<file path="src/rtl/tt_health_pkg.sv">
// Shared types and default parameters for the TRNG health-test byte packer.
package tt_health_pkg;

    typedef enum logic [1:0] {
        IDLE    = 2'd0,
        STARTUP = 2'd1,
        RUN     = 2'd2,
        FAIL    = 2'd3
    } state_t;

    localparam int DEF_RCT_CUTOFF   = 32;
    localparam int DEF_APT_WINDOW   = 512;
    localparam int DEF_APT_CUTOFF   = 410;
    localparam int DEF_STARTUP_BITS = 1024;
    localparam int DEF_FIFO_DEPTH   = 4;

endpackage

</file>
<file path="src/rtl/tt_bytefifo.sv">
// Byte FIFO with a registered head output; DEPTH must be a power of 2, at least 2.
// A push into a full FIFO is accepted only when a pop happens on the same edge.
module tt_bytefifo #(
    parameter int DEPTH = 4
) (
    input  logic                     clk,
    input  logic                     rst_n,
    input  logic                     push,
    input  logic [7:0]               din,
    input  logic                     pop,
    input  logic                     flush,
    output logic [7:0]               dout,
    output logic                     full,
    output logic                     empty,
    output logic [$clog2(DEPTH):0]   level
);

    localparam int AW = $clog2(DEPTH);
    localparam int LW = $clog2(DEPTH) + 1;

    logic [7:0]    mem [DEPTH];
    logic [AW-1:0] rd_ptr;
    logic [AW-1:0] wr_ptr;
    logic [AW-1:0] rd_next;
    logic          do_pop;
    logic          do_push;

    assign full    = (level == LW'(DEPTH));
    assign empty   = (level == '0);
    assign do_pop  = pop & ~empty;
    assign do_push = push & (~full | do_pop);
    assign rd_next = rd_ptr + 1'b1;

    always_ff @(posedge clk) begin
        if (do_push && !flush) begin
            mem[wr_ptr] <= din;
        end
    end

    always_ff @(posedge clk or negedge rst_n) begin
        if (!rst_n) begin
            rd_ptr <= '0;
            wr_ptr <= '0;
            level  <= '0;
            dout   <= '0;
        end else if (flush) begin
            rd_ptr <= '0;
            wr_ptr <= '0;
            level  <= '0;
            dout   <= '0;
        end else begin
            if (do_push) wr_ptr <= wr_ptr + 1'b1;
            if (do_pop)  rd_ptr <= rd_next;
            case ({do_push, do_pop})
                2'b10:   level <= level + 1'b1;
                2'b01:   level <= level - 1'b1;
                default: level <= level;
            endcase
            // Head register tracks whatever entry will sit at rd_ptr after this edge.
            if (do_pop) begin
                if (level > LW'(1))  dout <= mem[rd_next];
                else if (do_push)    dout <= din;
            end else if (empty && do_push) begin
                dout <= din;
            end
        end
    end

endmodule

</file>
<file path="src/rtl/tt_health_packer.sv">
// Health-tests (RCT/APT) the conditioned TRNG bitstream and packs passing bits MSB-first into a byte FIFO.
// state   | meaning
// IDLE    | disabled, counters cleared, FIFO may still drain
// STARTUP | STARTUP_BITS bits tested and discarded
// RUN     | bits tested and packed into bytes
// FAIL    | health failure latched, waits for clear_fail
module tt_health_packer
    import tt_health_pkg::*;
#(
    parameter int RCT_CUTOFF   = DEF_RCT_CUTOFF,
    parameter int APT_WINDOW   = DEF_APT_WINDOW,
    parameter int APT_CUTOFF   = DEF_APT_CUTOFF,
    parameter int STARTUP_BITS = DEF_STARTUP_BITS,
    parameter int FIFO_DEPTH   = DEF_FIFO_DEPTH
) (
    input  logic                          clk,
    input  logic                          rst_n,
    input  logic                          enable,
    input  logic                          bit_in,
    input  logic                          bit_valid,
    input  logic                          clear_fail,
    output logic [7:0]                    out_data,
    output logic                          out_valid,
    input  logic                          out_ready,
    output logic                          rct_fail,
    output logic                          apt_fail,
    output logic [7:0]                    drop_cnt,
    output logic [$clog2(FIFO_DEPTH):0]   fifo_level
);

    localparam int RW = $clog2(RCT_CUTOFF) + 1;
    localparam int WW = $clog2(APT_WINDOW);
    localparam int CW = $clog2(APT_WINDOW) + 1;
    localparam int SW = $clog2(STARTUP_BITS) + 1;

    state_t        state;
    logic          last_bit;
    logic [RW-1:0] run_len;
    logic          apt_ref;
    logic [WW-1:0] apt_pos;
    logic [CW-1:0] apt_cnt;
    logic [SW-1:0] su_cnt;
    logic [6:0]    sh;
    logic [2:0]    bit_idx;

    logic          accept;
    logic          testing;
    logic          clr_tests;
    logic [RW-1:0] run_nxt;
    logic          apt_first;
    logic          apt_match;
    logic [CW-1:0] apt_cnt_nxt;
    logic          rct_hit;
    logic          apt_hit;
    logic          fail_now;
    logic [SW-1:0] su_nxt;
    logic          pack;
    logic          push;
    logic          pop;
    logic          full;
    logic          empty;
    logic [7:0]    byte_nxt;

    assign accept      = bit_valid & enable;
    assign testing     = accept & ((state == STARTUP) | (state == RUN));
    assign clr_tests   = ((state == STARTUP) | (state == RUN)) & (~enable | fail_now);

    assign run_nxt     = (bit_in == last_bit) ? run_len + 1'b1 : RW'(1);
    assign apt_first   = (apt_pos == '0);
    assign apt_match   = apt_first | (bit_in == apt_ref);
    assign apt_cnt_nxt = apt_first ? CW'(1) : (apt_match ? apt_cnt + 1'b1 : apt_cnt);
    assign rct_hit     = testing & (run_nxt == RW'(RCT_CUTOFF));
    assign apt_hit     = testing & apt_match & (apt_cnt_nxt == CW'(APT_CUTOFF));
    assign fail_now    = rct_hit | apt_hit;
    assign su_nxt      = su_cnt + 1'b1;

    // A failing bit is never packed, so a failing 8th bit suppresses its push.
    assign pack        = accept & (state == RUN) & ~fail_now;
    assign byte_nxt    = {sh, bit_in};
    assign push        = pack & (bit_idx == 3'd7);
    assign pop         = out_ready & ~empty;
    assign out_valid   = ~empty;

    tt_bytefifo #(
        .DEPTH (FIFO_DEPTH)
    ) u_fifo (
        .clk   (clk),
        .rst_n (rst_n),
        .push  (push),
        .din   (byte_nxt),
        .pop   (pop),
        .flush (fail_now),
        .dout  (out_data),
        .full  (full),
        .empty (empty),
        .level (fifo_level)
    );

    always_ff @(posedge clk or negedge rst_n) begin
        if (!rst_n) begin
            state    <= IDLE;
            last_bit <= 1'b0;
            run_len  <= '0;
            apt_ref  <= 1'b0;
            apt_pos  <= '0;
            apt_cnt  <= '0;
            su_cnt   <= '0;
            sh       <= '0;
            bit_idx  <= '0;
            rct_fail <= 1'b0;
            apt_fail <= 1'b0;
            drop_cnt <= '0;
        end else begin
            case (state)
                IDLE:    if (enable) state <= STARTUP;
                STARTUP: begin
                    if (!enable)                                     state <= IDLE;
                    else if (fail_now)                               state <= FAIL;
                    else if (accept && su_nxt == SW'(STARTUP_BITS))  state <= RUN;
                end
                RUN: begin
                    if (!enable)       state <= IDLE;
                    else if (fail_now) state <= FAIL;
                end
                FAIL:    if (clear_fail) state <= enable ? STARTUP : IDLE;
                default: state <= IDLE;
            endcase

            if (state != STARTUP || clr_tests) su_cnt <= '0;
            else if (accept)                   su_cnt <= su_nxt;

            if (clr_tests) begin
                last_bit <= 1'b0;
                run_len  <= '0;
                apt_ref  <= 1'b0;
                apt_pos  <= '0;
                apt_cnt  <= '0;
                sh       <= '0;
                bit_idx  <= '0;
            end else if (testing) begin
                last_bit <= bit_in;
                run_len  <= run_nxt;
                apt_pos  <= apt_pos + 1'b1;
                apt_cnt  <= apt_cnt_nxt;
                if (apt_first) apt_ref <= bit_in;
                if (pack) begin
                    sh      <= byte_nxt[6:0];
                    bit_idx <= bit_idx + 1'b1;
                end
            end

            if (state == FAIL && clear_fail) begin
                rct_fail <= 1'b0;
                apt_fail <= 1'b0;
                drop_cnt <= '0;
            end else begin
                if (rct_hit) rct_fail <= 1'b1;
                if (apt_hit) apt_fail <= 1'b1;
                if (push && full && !pop && drop_cnt != 8'hFF) drop_cnt <= drop_cnt + 1'b1;
            end
        end
    end

endmodule
</file>
<file path="config.mk">
export PLATFORM = asap7
export DESIGN_NAME = tt_health_packer
export DESIGN_NICKNAME = d
export VERILOG_FILES = /design/src/rtl/tt_health_pkg.sv /design/src/rtl/tt_bytefifo.sv /design/src/rtl/tt_health_packer.sv
export SDC_FILE = /design/constraint.sdc
export NUM_CORES = 1
export LEC_CHECK = 0
export ABC_AREA = 1
export ABC_CLOCK_PERIOD_IN_PS = 360
export BUFFER_PORTS_ARGS = -buffer_cell BUFx2_ASAP7_75t_R
export CORE_AREA = 2 2 17.4 17.6
export CORNER = BC
export CTS_CLUSTER_SIZE = 8
export DETAILED_ROUTE_END_ITERATION = 10
export DIE_AREA = 0 0 19.4 19.6
export GPL_TIMING_DRIVEN = 0
export PLACE_DENSITY = 0.56
export SETUP_SLACK_MARGIN = 40.0
export SLEW_MARGIN = 5
export SYNTH_ARGS = -nofsm -noshare
export SYNTH_HDL_FRONTEND = slang
export SYNTH_SLANG_ARGS = --single-unit
</file>
<file path="constraint.sdc">
# times in ps, capacitances in fF
create_clock -name clk -period 360 [get_ports clk]
set_clock_uncertainty 15 [all_clocks]
set_input_delay 54 -clock clk [delete_from_list [all_inputs] [get_ports clk]]
set_output_delay 54 -clock clk [all_outputs]
set_load 0.5 [all_outputs]
</file>
==> metrics.md, run 1 <==
| Metric | Value |
|---|---|
| Clock transition at the registers of the reported paths | `25 ps` |
| Critical path data required time | `383 ps` |
| GR Layer Usage M4 | `1.458%` |
| Overall power | `0.001614 W` |
| Seq cells post-synth | `107` |
| Tmin final | `342.4 ps` |
| Setup CP Type | `register to register` |
| Syn Inst Count | `695` |
| Utilization after layout | `47.72%` |
| Top cell type's share of synthesized area | `30.66%` |
| Crit-path max FO | `6` |
| Peak supply drop | `5.563 mV` |
| R2r startpoint | `apt_pos[5]` |
| First drt pass iteration count | `4` |
| Vias per inst | `6.520` |
| Clock Tree Buf Depth | `2` |
| Synth Warn # | `1` |
| Area delta synth->final | `21.46%` |
| Switching share of power | `43.09%` |
| CP Buf/Inv Count | `4` |
| M3 Use GR | `13.00%` |
| Outcome | `finished, final reports clean` |
| Family with the most delay on the worst path | `simple AND/OR/NAND/NOR gates` |
| Mapped Area | `92.73 um^2` |
| CP Launch Type | `register` |
| Predominant post-synthesis flop cell | `DFFASRHQNx1` |
| I/O pins | `29` |
| Footprint of the multi-input gates | `49.72 um^2` |
| Nets | `881` |
| Worst hold path startpoint | `bit_valid` |
| Yosys cell types | `39` |
| Routed len/inst | `1.941 um` |
| Largest net degree at the start of global routing | `76` |
| Clk root buf | `BUFx4` |
| Max-cap viol count | `0` |
| Dpl hpwl | `1369 um` |
| Iteration-0 DRC Markers | `103` |
| Pwr Density | `14330 nW/um^2` |
| Chip width | `19.40 um` |
| CP startpoint | `apt_pos[5]` |
| Die area | `380.2 um^2` |
| Cell Chain, Critical Path | `NAND2x2 -> NOR2x2 -> NAND2x2 -> OAI21x1 -> NAND2x1 -> BUFx3 -> AOI21x1 -> OA21x2 -> NAND2x1 -> OAI21x1 -> NOR3x2 -> NAND2x2 -> INVx4 -> NAND2x2 -> BUFx6f -> BUFx6f -> OAI21x1` |
| Data arrival, critical path | `366 ps` |
| CTS tree | `done` |
| Gr ovfl total | `0` |
| Synth cell count leaders | `98 x INVx1, 82 x NAND2x1, 75 x DFFASRHQNx1` |
| Clock Latency Late Sink | `52 ps` |
| Dpl ws | `-34.44 ps` |
| Clk sink count | `107` |
| Synth async-reset ratio | `70.09%` |
| Placeable Area | `236.0 um^2` |
| CP Capture Type | `register` |
| Via Count | `6474` |
| All-Layer GR Usage | `6.094%` |
| Fin worst setup slack | `17.56 ps` |
| Register area share after synthesis | `40.72%` |
| Clock power share | `16.7%` |
| Hold buffers post-CTS | `0` |
| Final Cycle Share | `95.12%` |
| Top-count cell post-synth | `INVx1` |
| CP max stage delay | `52 ps` |
| Gpl congestion | `0.5520` |
| Starting Density | `39.29%` |
| Comb power frac | `53.2%` |
| H-Tree Depth | `3` |
| Max-slew violation total from the final report | `0` |
| Storage element area | `37.76 um^2` |
| Yosys top cell by area | `DFFASRHQNx1` |
| M2 Use GR | `13.68%` |
| Worst rel slew slack | `17.29%` |
| Area of placed instances | `101.4 um^2` |
| Layout fillers | `1182` |
| Row cnt | `57` |
| Most used cell along the critical path | `NAND2x2` |
| HP Class | `input port to register` |
| Pin slew with the least headroom to its limit | `264.7 ps` |
| Total CTS buffers | `9` |
| Vias in the first global route | `6182` |
| # DRC | `0` |
| Critical path's slowest cell | `DFFASRHQNx1` |
| Maximum clock frequency | `2.920 GHz` |
| Final ANT Viol Nets | `0` |
| Final design area excluding fillers | `112.6 um^2` |
| Post-Synthesis Mean Instance Area | `0.1334 um^2` |
| Total wire length | `1927 um` |
| Leak | `68.21 nW` |
| Port Buffer Count | `28` |
| First-pass GRT wire length | `3074 um` |
| Pint | `0.0009186 W` |
| Setup violations, final | `0` |
| # diodes | `0` |
| P_sw | `0.0006956 W` |
| Unrepaired setup endpoints after global routing | `true` |
| Reg power frac | `30.1%` |
| Top Usage Layer GRT | `M2` |
| Share of layout cells above drive strength 1 | `28.33%` |
| Hold Vio Cnt, Final | `0` |
| Post-route setup TNS | `0 ps` |
| Die Y | `19.60 um` |
| Largest cells by area after synthesis | `DFFASRHQNx1 31%, DFFHQNx1 10%, NAND2x1 7.7%` |
## tightest hold or removal path, delay by kind of cell
kind                   cells  cell delay [ps]
AND/OR/NAND/NOR            2               19
buffers and inverters      1               13
## state kept, by name, indices dropped and copies added (netlist names), 2 cells and up
register and flops:
apt_pos 9, u_fifo.dout 8, u_fifo.level 3, drop_cnt 8
apt_cnt 10, u_fifo.wr_ptr 2, state 2, su_cnt 11
sh 7, u_fifo.rd_ptr 2, run_len 6, u_fifo.mem 32
bit_idx 3
## placed cells by master (no fill, tap or decap), drive strengths merged
master / count
AND2: 21
AND3: 51
AND4: 1
AND5: 2
AO21: 36
AO22: 2
AO32: 8
AOI21: 10
AOI211: 1
BUF: 128
DFFASRHQN: 75
DFFHQN: 32
INV: 108
NAND2: 92
NAND3: 21
NOR2: 74
NOR3: 6
OA21: 29
OA211: 8
OAI21: 47
OAI22: 19
OR2: 7
OR3: 5
OR4: 8
TIEHI: 75
XNOR2: 1
XOR2: 12
## through the flow
stage          hold slack (ps)  cells
2_1_floorplan            22.10    769
5_1_grt                  2.115    993
3_3_place_gp             24.23    911
6_report                 5.332    993
3_5_place_dp             24.71    911
4_1_cts                  3.620    975
## power groups by stage
stage	logic, W	registers (W)	clock network, W
finish	0.000859	0.000486	0.000269
global route	0.000901	0.000490	0.000287
CTS	0.000815	0.000487	0.000276
detailed placement	0.000732	0.000505	0
global placement	0.000727	0.000503	0
floorplan	0.000617	0.000498	0
## per-layer routing
metal	up-vias	wire [um]
M7	-	0
M6	0	1
M5	4	35
M4	35	104
M3	248	1003
M2	3632	782
M1	2555	-
## logic make-up after synthesis
| kind of cell | after synthesis | synth area share (%) |
|---|---|---|
| AND/OR/NAND/NOR | 288 | 30.66 |
| AO/OA/AOI/OAI | 160 | 19.23 |
| buffers and inverters | 126 | 7.075 |
| flip-flops | 107 | 40.72 |
| XOR/XNOR | 13 | 2.264 |
| other | 1 | 0.04717 |
## layout make-up
| class | count | area share [%] |
|---|---|---|
| inverters | 103 | 4.233 |
| well taps | 114 | 2.951 |
| plain buffers | 23 | 2.291 |
| flip-flops and latches | 107 | 33.53 |
| clock buffers | 11 | 1.269 |
| multi-input cells | 461 | 44.14 |
| repair buffers | 94 | 8.272 |
| tie cells | 75 | 2.913 |
| clock inverters | 5 | 0.4013 |
## worst paths after layout
| path | end | slack [ps] | cells past startpoint |
|---|---|---|---|
| setup / recovery | u_fifo.mem[3][0] | 18 | 17 |
| hold / removal | su_cnt[1] | 5 | 3 |
| setup reg to reg | u_fifo.mem[3][0] | 18 | 17 |
| hold reg to reg | last_bit | 25 | 1 |
| max in group asynchronous | apt_cnt[2] | 240 | 1 |
| min in group asynchronous | u_fifo.rd_ptr[1] | 38 | 1 |
## repair_timing
action,CTS,global route
pin swaps,36,34
setup buffers,45,15
resized for setup,44,30
setup endpoints to repair,105,103
cloned,3,3
Power figures use the tool's default switching activity.
==> run 2, diff against run 1 <==
ABC_CLOCK_PERIOD_IN_PS = 300   (was 360)
PLACE_DENSITY = 0.58   (was 0.56)
clock period = 300 ps   (was 360 ps; I/O delays follow)
==> metrics.md, run 2 (same netlist as run 1, synthesis figures left out) <==
| Metric | Value |
|---|---|
| Outcome | `finished with violations` |
| Failing checks | `negative setup slack` |
| Final Cycle Share | `113.7%` |
| Clk sink count | `107` |
| Worst R2R End | `u_fifo.mem[3][0]` |
| Clock transition at the registers of the reported paths | `27 ps` |
| CP startpoint | `apt_pos[3]` |
| Critical path's slowest cell | `DFFASRHQNx1` |
| Chip width | `19.40 um` |
| Row cnt | `57` |
| Die area | `380.2 um^2` |
| CP Capture Point | `u_fifo.mem[3][0]` |
| M3 Use GR | `13.24%` |
| H-Tree Depth | `3` |
| Final ANT Viol Nets | `0` |
| First-pass GRT wire length | `3045 um` |
| Max FFs per register | `32` |
| Clock Latency Late Sink | `52 ps` |
| Pwr Density | `17120 nW/um^2` |
| WL M2 | `773 um` |
| Total wire length | `1940 um` |
| CTS tree | `done` |
| Vias per inst | `6.500` |
| Share of layout cells above drive strength 1 | `29.44%` |
| Worst hold path startpoint | `bit_valid` |
| Setup CP Type | `register to register` |
| Leak | `69.44 nW` |
| All-Layer GR Usage | `6.026%` |
| Maximum clock frequency | `2.933 GHz` |
| Tmin final | `341.0 ps` |
| Post-route setup TNS | `-3472 ps` |
| Starting Density | `39.29%` |
| Hold Vio Cnt, Final | `0` |
| CP Launch Type | `register` |
| R2R cell count | `16` |
| Placeable Area | `236.0 um^2` |
| Gr ovfl total | `0` |
| Worst rel slew slack | `17.87%` |
| Clk root buf | `BUFx4` |
| Dpl ws | `-84.19 ps` |
| Peak supply drop | `5.721 mV` |
| CP Capture Type | `register` |
| WP depth | `16` |
| Largest net degree at the start of global routing | `76` |
| CP Buf/Inv Count | `3` |
| Commonest cells after routing, fill and taps aside | `94 x INVx1, 75 x DFFASRHQNx1, 75 x TIEHIx1` |
| Flop2flop setup slack | `-41 ps` |
| Cell Chain, Critical Path | `NAND2x2 -> NOR2x2 -> NAND2x2 -> OAI21x1 -> NAND2x1 -> OA21x2 -> NOR2x2 -> NAND3x1 -> OAI21x1 -> NOR3x2 -> NAND2x2 -> INVx4 -> NAND2x2 -> BUFx6f -> BUFx6f -> OAI21x1` |
| Vias in the first global route | `6080` |
| Most common cell after layout, fill and taps aside | `INVx1` |
| I/O pins | `29` |
| Area of placed instances | `101.6 um^2` |
| R2r startpoint | `apt_pos[3]` |
| Biggest regs | `u_fifo.mem x32, su_cnt x11, apt_cnt x10` |
| Iteration-0 DRC Markers | `138` |
| Most flops, register | `u_fifo.mem` |
| Top Usage Layer GRT | `M2` |
| Max-slew violation total from the final report | `0` |
| M2 Use GR | `13.45%` |
| Dpl hpwl | `1355 um` |
| Unrepaired setup endpoints after global routing | `true` |
| Most used cell along the critical path | `NAND2x2` |
| Setup violations, final | `105` |
| # diodes | `0` |
| M4 WL post-DR | `110 um` |
| Family with the most delay on the worst path | `simple AND/OR/NAND/NOR gates` |
| # DRC | `0` |
| Clock Tree Buf Depth | `2` |
| Routed wl M3 | `1031 um` |
| Via Count | `6526` |
| Port Buffer Count | `28` |
| Area delta synth->final | `23.14%` |
| Data arrival, critical path | `364 ps` |
| Total CTS buffers | `9` |
| Critical path data required time | `323 ps` |
| Hold WS | `7.179 ps` |
| Final design area excluding fillers | `114.2 um^2` |
| Crit-path max FO | `5` |
| Utilization after layout | `48.38%` |
| GR Layer Usage M4 | `1.277%` |
| Routed len/inst | `1.932 um` |
| Gpl congestion | `0.5630` |
| Pin slew with the least headroom to its limit | `262.8 ps` |
| CP max stage delay | `55 ps` |
| Fin worst setup slack | `-40.98 ps` |
| Die Y | `19.60 um` |
| HP Class | `input port to register` |
| Max-cap viol count | `0` |
| Nets | `892` |
| First drt pass iteration count | `3` |
run 2: cell type report:
class	count	area [um^2]
sequential	107	37.76
fill	1179	121.8
tie	75	3.281
buffer	23	2.508
tap	114	3.324
multi-input combinational	461	49.79
clock inverter	6	0.7727
timing repair buffer	105	10.57
inverter	103	4.826
clock buffer	10	1.356
run 2: what timing repair did:
action                                 in CTS  in global routing
pin swaps                                  46                 44
gates resized for setup                    59                 19
endpoints found under the hold margin       1                  0
hold buffers                                1                  0
setup buffers                              35                 36
setup endpoints to repair                 106                106
gates cloned                                4                  1
run 2: worst min path at each step:
stage | endpoint | slack, ps | depth (start not counted)
4_1_cts | su_cnt[1] | 6 | 4
6_report | su_cnt[1] | 7 | 4
2_1_floorplan | apt_cnt[0] | 13 | 0
3_3_place_gp | run_len[1] | 25 | 1
5_1_grt | su_cnt[1] | 5 | 4
3_5_place_dp | last_bit | 25 | 1
run 2: metrics by stage:
| step | cells | power (W) |
|---|---|---|
| floorplan | 769 | 0.001343 |
| global placement | 911 | 0.001478 |
| detailed placement | 911 | 0.001484 |
| CTS | 967 | 0.001893 |
| global route | 1004 | 0.002027 |
| finish | 1004 | 0.001955 |
run 2: layer usage:
metal / vias up / part of all wire, %
M1: 2574 / -
M2: 3683 / 40
M3: 246 / 53
M4: 23 / 5.7
M5: 0 / 1.3
M6: 0 / 0
M7: - / 0
run 2: power by group:
group | switching (W) | total [W] | internal (W)
registers | 0.0000612 | 0.000584 | 0.000523
clock network | 0.000198 | 0.000330 | 0.000132
logic | 0.000584 | 0.00104 | 0.000458
total | 0.000843 | 0.00196 | 0.00111
run 2: worst register-to-register path, stage by stage, from the launching register on:
cell and delay (ps):
DFFASRHQNx1 55, NAND2x2 16, NOR2x2 14, NAND2x2 11, OAI21x1 21, NAND2x1 26, OA21x2 25, NOR2x2 10
NAND3x1 15, OAI21x1 21, NOR3x2 23, NAND2x2 14, INVx4 13, NAND2x2 9, BUFx6f 17, BUFx6f 15
OAI21x1 9
==> run 3, diff against run 2 <==
CORE_AREA = 2 2 17.9 18.1   (was 2 2 17.4 17.6)
DIE_AREA = 0 0 19.9 20.1   (was 0 0 19.4 19.6)
SKIP_CTS_REPAIR_TIMING = 1   (was default)
SYNTH_HIERARCHICAL = 1   (was default)
SYNTH_MINIMUM_KEEP_SIZE = 0   (was default)
==> metrics.md, run 3 <==
| Metric | Value |
|---|---|
| Via Count | `6881` |
| Syn Inst Count | `788` |
| Most flops, register | `u_fifo/mem` |
| Post-route setup TNS | `-4336 ps` |
| Hold Vio Cnt, Final | `0` |
| Clk sink count | `107` |
| Storage element area | `37.76 um^2` |
| Unrepaired setup endpoints after global routing | `true` |
| Total CTS buffers | `9` |
| Cell Chain, Critical Path | `NAND2x1 -> NOR2x1 -> NAND2x1 -> OAI21x1 -> BUFx3 -> NOR2x2 -> OAI21x1 -> NOR2x1 -> NAND2x1 -> OAI21x1 -> NOR3x2 -> INVx2 -> AOI21x1 -> BUFx6f -> NAND2x2 -> AND2x4 -> OAI21x1` |
| Biggest regs | `u_fifo/mem x32, su_cnt x11, apt_cnt x10` |
| Maximum clock frequency | `2.758 GHz` |
| All-Layer GR Usage | `5.625%` |
| Starting Density | `39.36%` |
| Clock Tree Buf Depth | `2` |
| Family with the most delay on the worst path | `simple AND/OR/NAND/NOR gates` |
| Clock Latency Late Sink | `54 ps` |
| Top-count cell post-synth | `INVx1` |
| Pin slew with the least headroom to its limit | `78.01 ps` |
| Tmin final | `362.6 ps` |
| I/O pins | `29` |
| Vias in the first global route | `5934` |
| Port Buffer Count | `26` |
| Post-synthesis xor/xnor area fraction | `2.101%` |
| Yosys top cell by area | `DFFASRHQNx1` |
| Largest family of logic cells by synthesized area | `simple AND/OR/NAND/NOR gates` |
| Adder-Cell Fraction of Synth Area | `0%` |
| Iteration-0 DRC Markers | `131` |
| Die area | `400.0 um^2` |
| CP Buf/Inv Count | `3` |
| Setup CP Type | `register to register` |
| Fin worst setup slack | `-62.65 ps` |
| M4 WL post-DR | `103 um` |
| Routed wl M3 | `943 um` |
| Clock transition at the registers of the reported paths | `25 ps` |
| Synth cell count leaders | `140 x INVx1, 116 x NAND2x1, 84 x NOR2x1` |
| Max-cap viol count | `0` |
| Layout fillers | `1361` |
| Placeable Area | `252.0 um^2` |
| Synth Warn # | `33` |
| Largest net degree at the start of global routing | `76` |
| HP Class | `input port to register` |
| Worst rel slew slack | `75.62%` |
| Top cell type's share of synthesized area | `28.66%` |
| Dpl ws | `-130.6 ps` |
| Clk root buf | `BUFx4` |
| Critical path's slowest cell | `DFFASRHQNx1` |
| # diodes | `0` |
| First drt pass iteration count | `4` |
| Footprint of the multi-input gates | `54.63 um^2` |
| Leak | `74.90 nW` |
| Most common cell after layout, fill and taps aside | `INVx1` |
| Routed len/inst | `1.738 um` |
| Final ANT Viol Nets | `0` |
| CTS tree | `done` |
| Max-slew violation total from the final report | `0` |
| Data arrival, critical path | `388 ps` |
| Gpl congestion | `0.5462` |
| Gr ovfl total | `0` |
| Synth async-reset ratio | `70.09%` |
| H-Tree Depth | `3` |
| Chip width | `19.90 um` |
| Uppermost layer routed | `M5` |
| Area delta synth->final | `23.47%` |
| Yosys cell types | `35` |
| Total wire length | `1929 um` |
| Crit-path max FO | `7` |
| Mapped Area | `99.22 um^2` |
| Final Cycle Share | `120.9%` |
| Seq cells post-synth | `107` |
| Die Y | `20.10 um` |
| Vias per inst | `6.199` |
| Pwr Density | `18240 nW/um^2` |
| Simple-Gate Fraction of Synth Area | `30.01%` |
| Outcome | `finished with violations` |
| CP max stage delay | `52 ps` |
| First-pass GRT wire length | `2956 um` |
| Critical path data required time | `325 ps` |
| Max FFs per register | `32` |
| Flop2flop setup slack | `-63 ps` |
| CP Launch Type | `register` |
| Predominant post-synthesis flop cell | `DFFASRHQNx1` |
| Overall power | `0.002234 W` |
| Compound-Gate Fraction of Synth Area | `20.82%` |
| Largest cells by area after synthesis | `DFFASRHQNx1 29%, NAND2x1 10%, DFFHQNx1 9.4%` |
| Commonest cells after routing, fill and taps aside | `132 x INVx1, 103 x NAND2x1, 77 x OAI21x1` |
| WL M2 | `849 um` |
| Post-Synthesis Mean Instance Area | `0.1259 um^2` |
| Nets | `994` |
| Dpl hpwl | `1341 um` |
| CP Capture Type | `register` |
| Row cnt | `59` |
| Register area share after synthesis | `38.06%` |
| Peak supply drop | `6.164 mV` |
| Most used cell along the critical path | `OAI21x1` |
| Failing checks | `negative setup slack` |
| # DRC | `0` |
| Setup violations, final | `105` |
| Share of layout cells above drive strength 1 | `27.72%` |
==> run 3: where the power goes <==
part           switching [W]  internal (W)  total (W)  leakage (nW)
combinational       0.000749      0.000510    0.00126          60.4
sequential         0.0000649      0.000553   0.000618          12.8
clock               0.000219      0.000138   0.000357          1.74
total                0.00103       0.00120    0.00223          74.9
==> run 3: worst reg2reg max path: stages (launching register included) <==
cell and delay [ps]:
DFFASRHQNx1 52, NAND2x1 15, NOR2x1 11, NAND2x1 13, OAI21x1 27, BUFx3 23
NOR2x2 9, OAI21x1 16, NOR2x1 11, NAND2x1 13, OAI21x1 16, NOR3x2 17
INVx2 10, AOI21x1 32, BUFx6f 26, NAND2x2 13, AND2x4 21, OAI21x1 8
==> run 3: cell type report <==
type                    instances  area share [%]
repair inverters                1         0.08331
clock buffers                  10           1.107
tie cells                      75           2.678
plain buffers                  27           2.357
repair buffers                114           8.926
flip-flops and latches        107           30.83
inverters                     144           5.392
clock inverters                 6           1.226
well taps                     118           2.809
multi-input cells             508           44.60
==> run 3: worst paths after layout <==
path,from,to,depth (start not counted)
setup / recovery,apt_pos[5],u_fifo/level[2],17
hold / removal,bit_valid,su_cnt[3],3
setup reg to reg,apt_pos[5],u_fifo/level[2],17
hold reg to reg,drop_cnt[4],drop_cnt[4],1
max in group asynchronous,rst_n,u_fifo/dout[6],4
min in group asynchronous,rst_n,apt_cnt[4],4
==> run 3: cell families after synthesis <==
kind of cell / after synthesis
AND/OR/NAND/NOR: 315
other: 2
flip-flops: 107
AO/OA/AOI/OAI: 180
XOR/XNOR: 13
buffers and inverters: 171
==> run 3: layer usage <==
| layer | global-route usage, % | up-vias |
|---|---|---|
| M1 | - | 2809 |
| M2 | 14.18 | 3867 |
| M3 | 10.81 | 176 |
| M4 | 1.206 | 29 |
| M5 | 1.253 | 0 |
| M6 | 0 | 0 |
| M7 | 0 | - |
==> run 3: stage by stage <==
stage	hold slack, ps	cells	cell area (um^2)	util, %
after global routing	0.9969	1110	122.5	48.60
after global placement	23.21	1005	108.8	43.18
final	3.051	1110	122.5	48.60
after floorplan	13.10	861	103.5	-
after detailed placement	23.26	1005	108.8	43.18
after CTS	-0.7776	1021	111.7	44.32
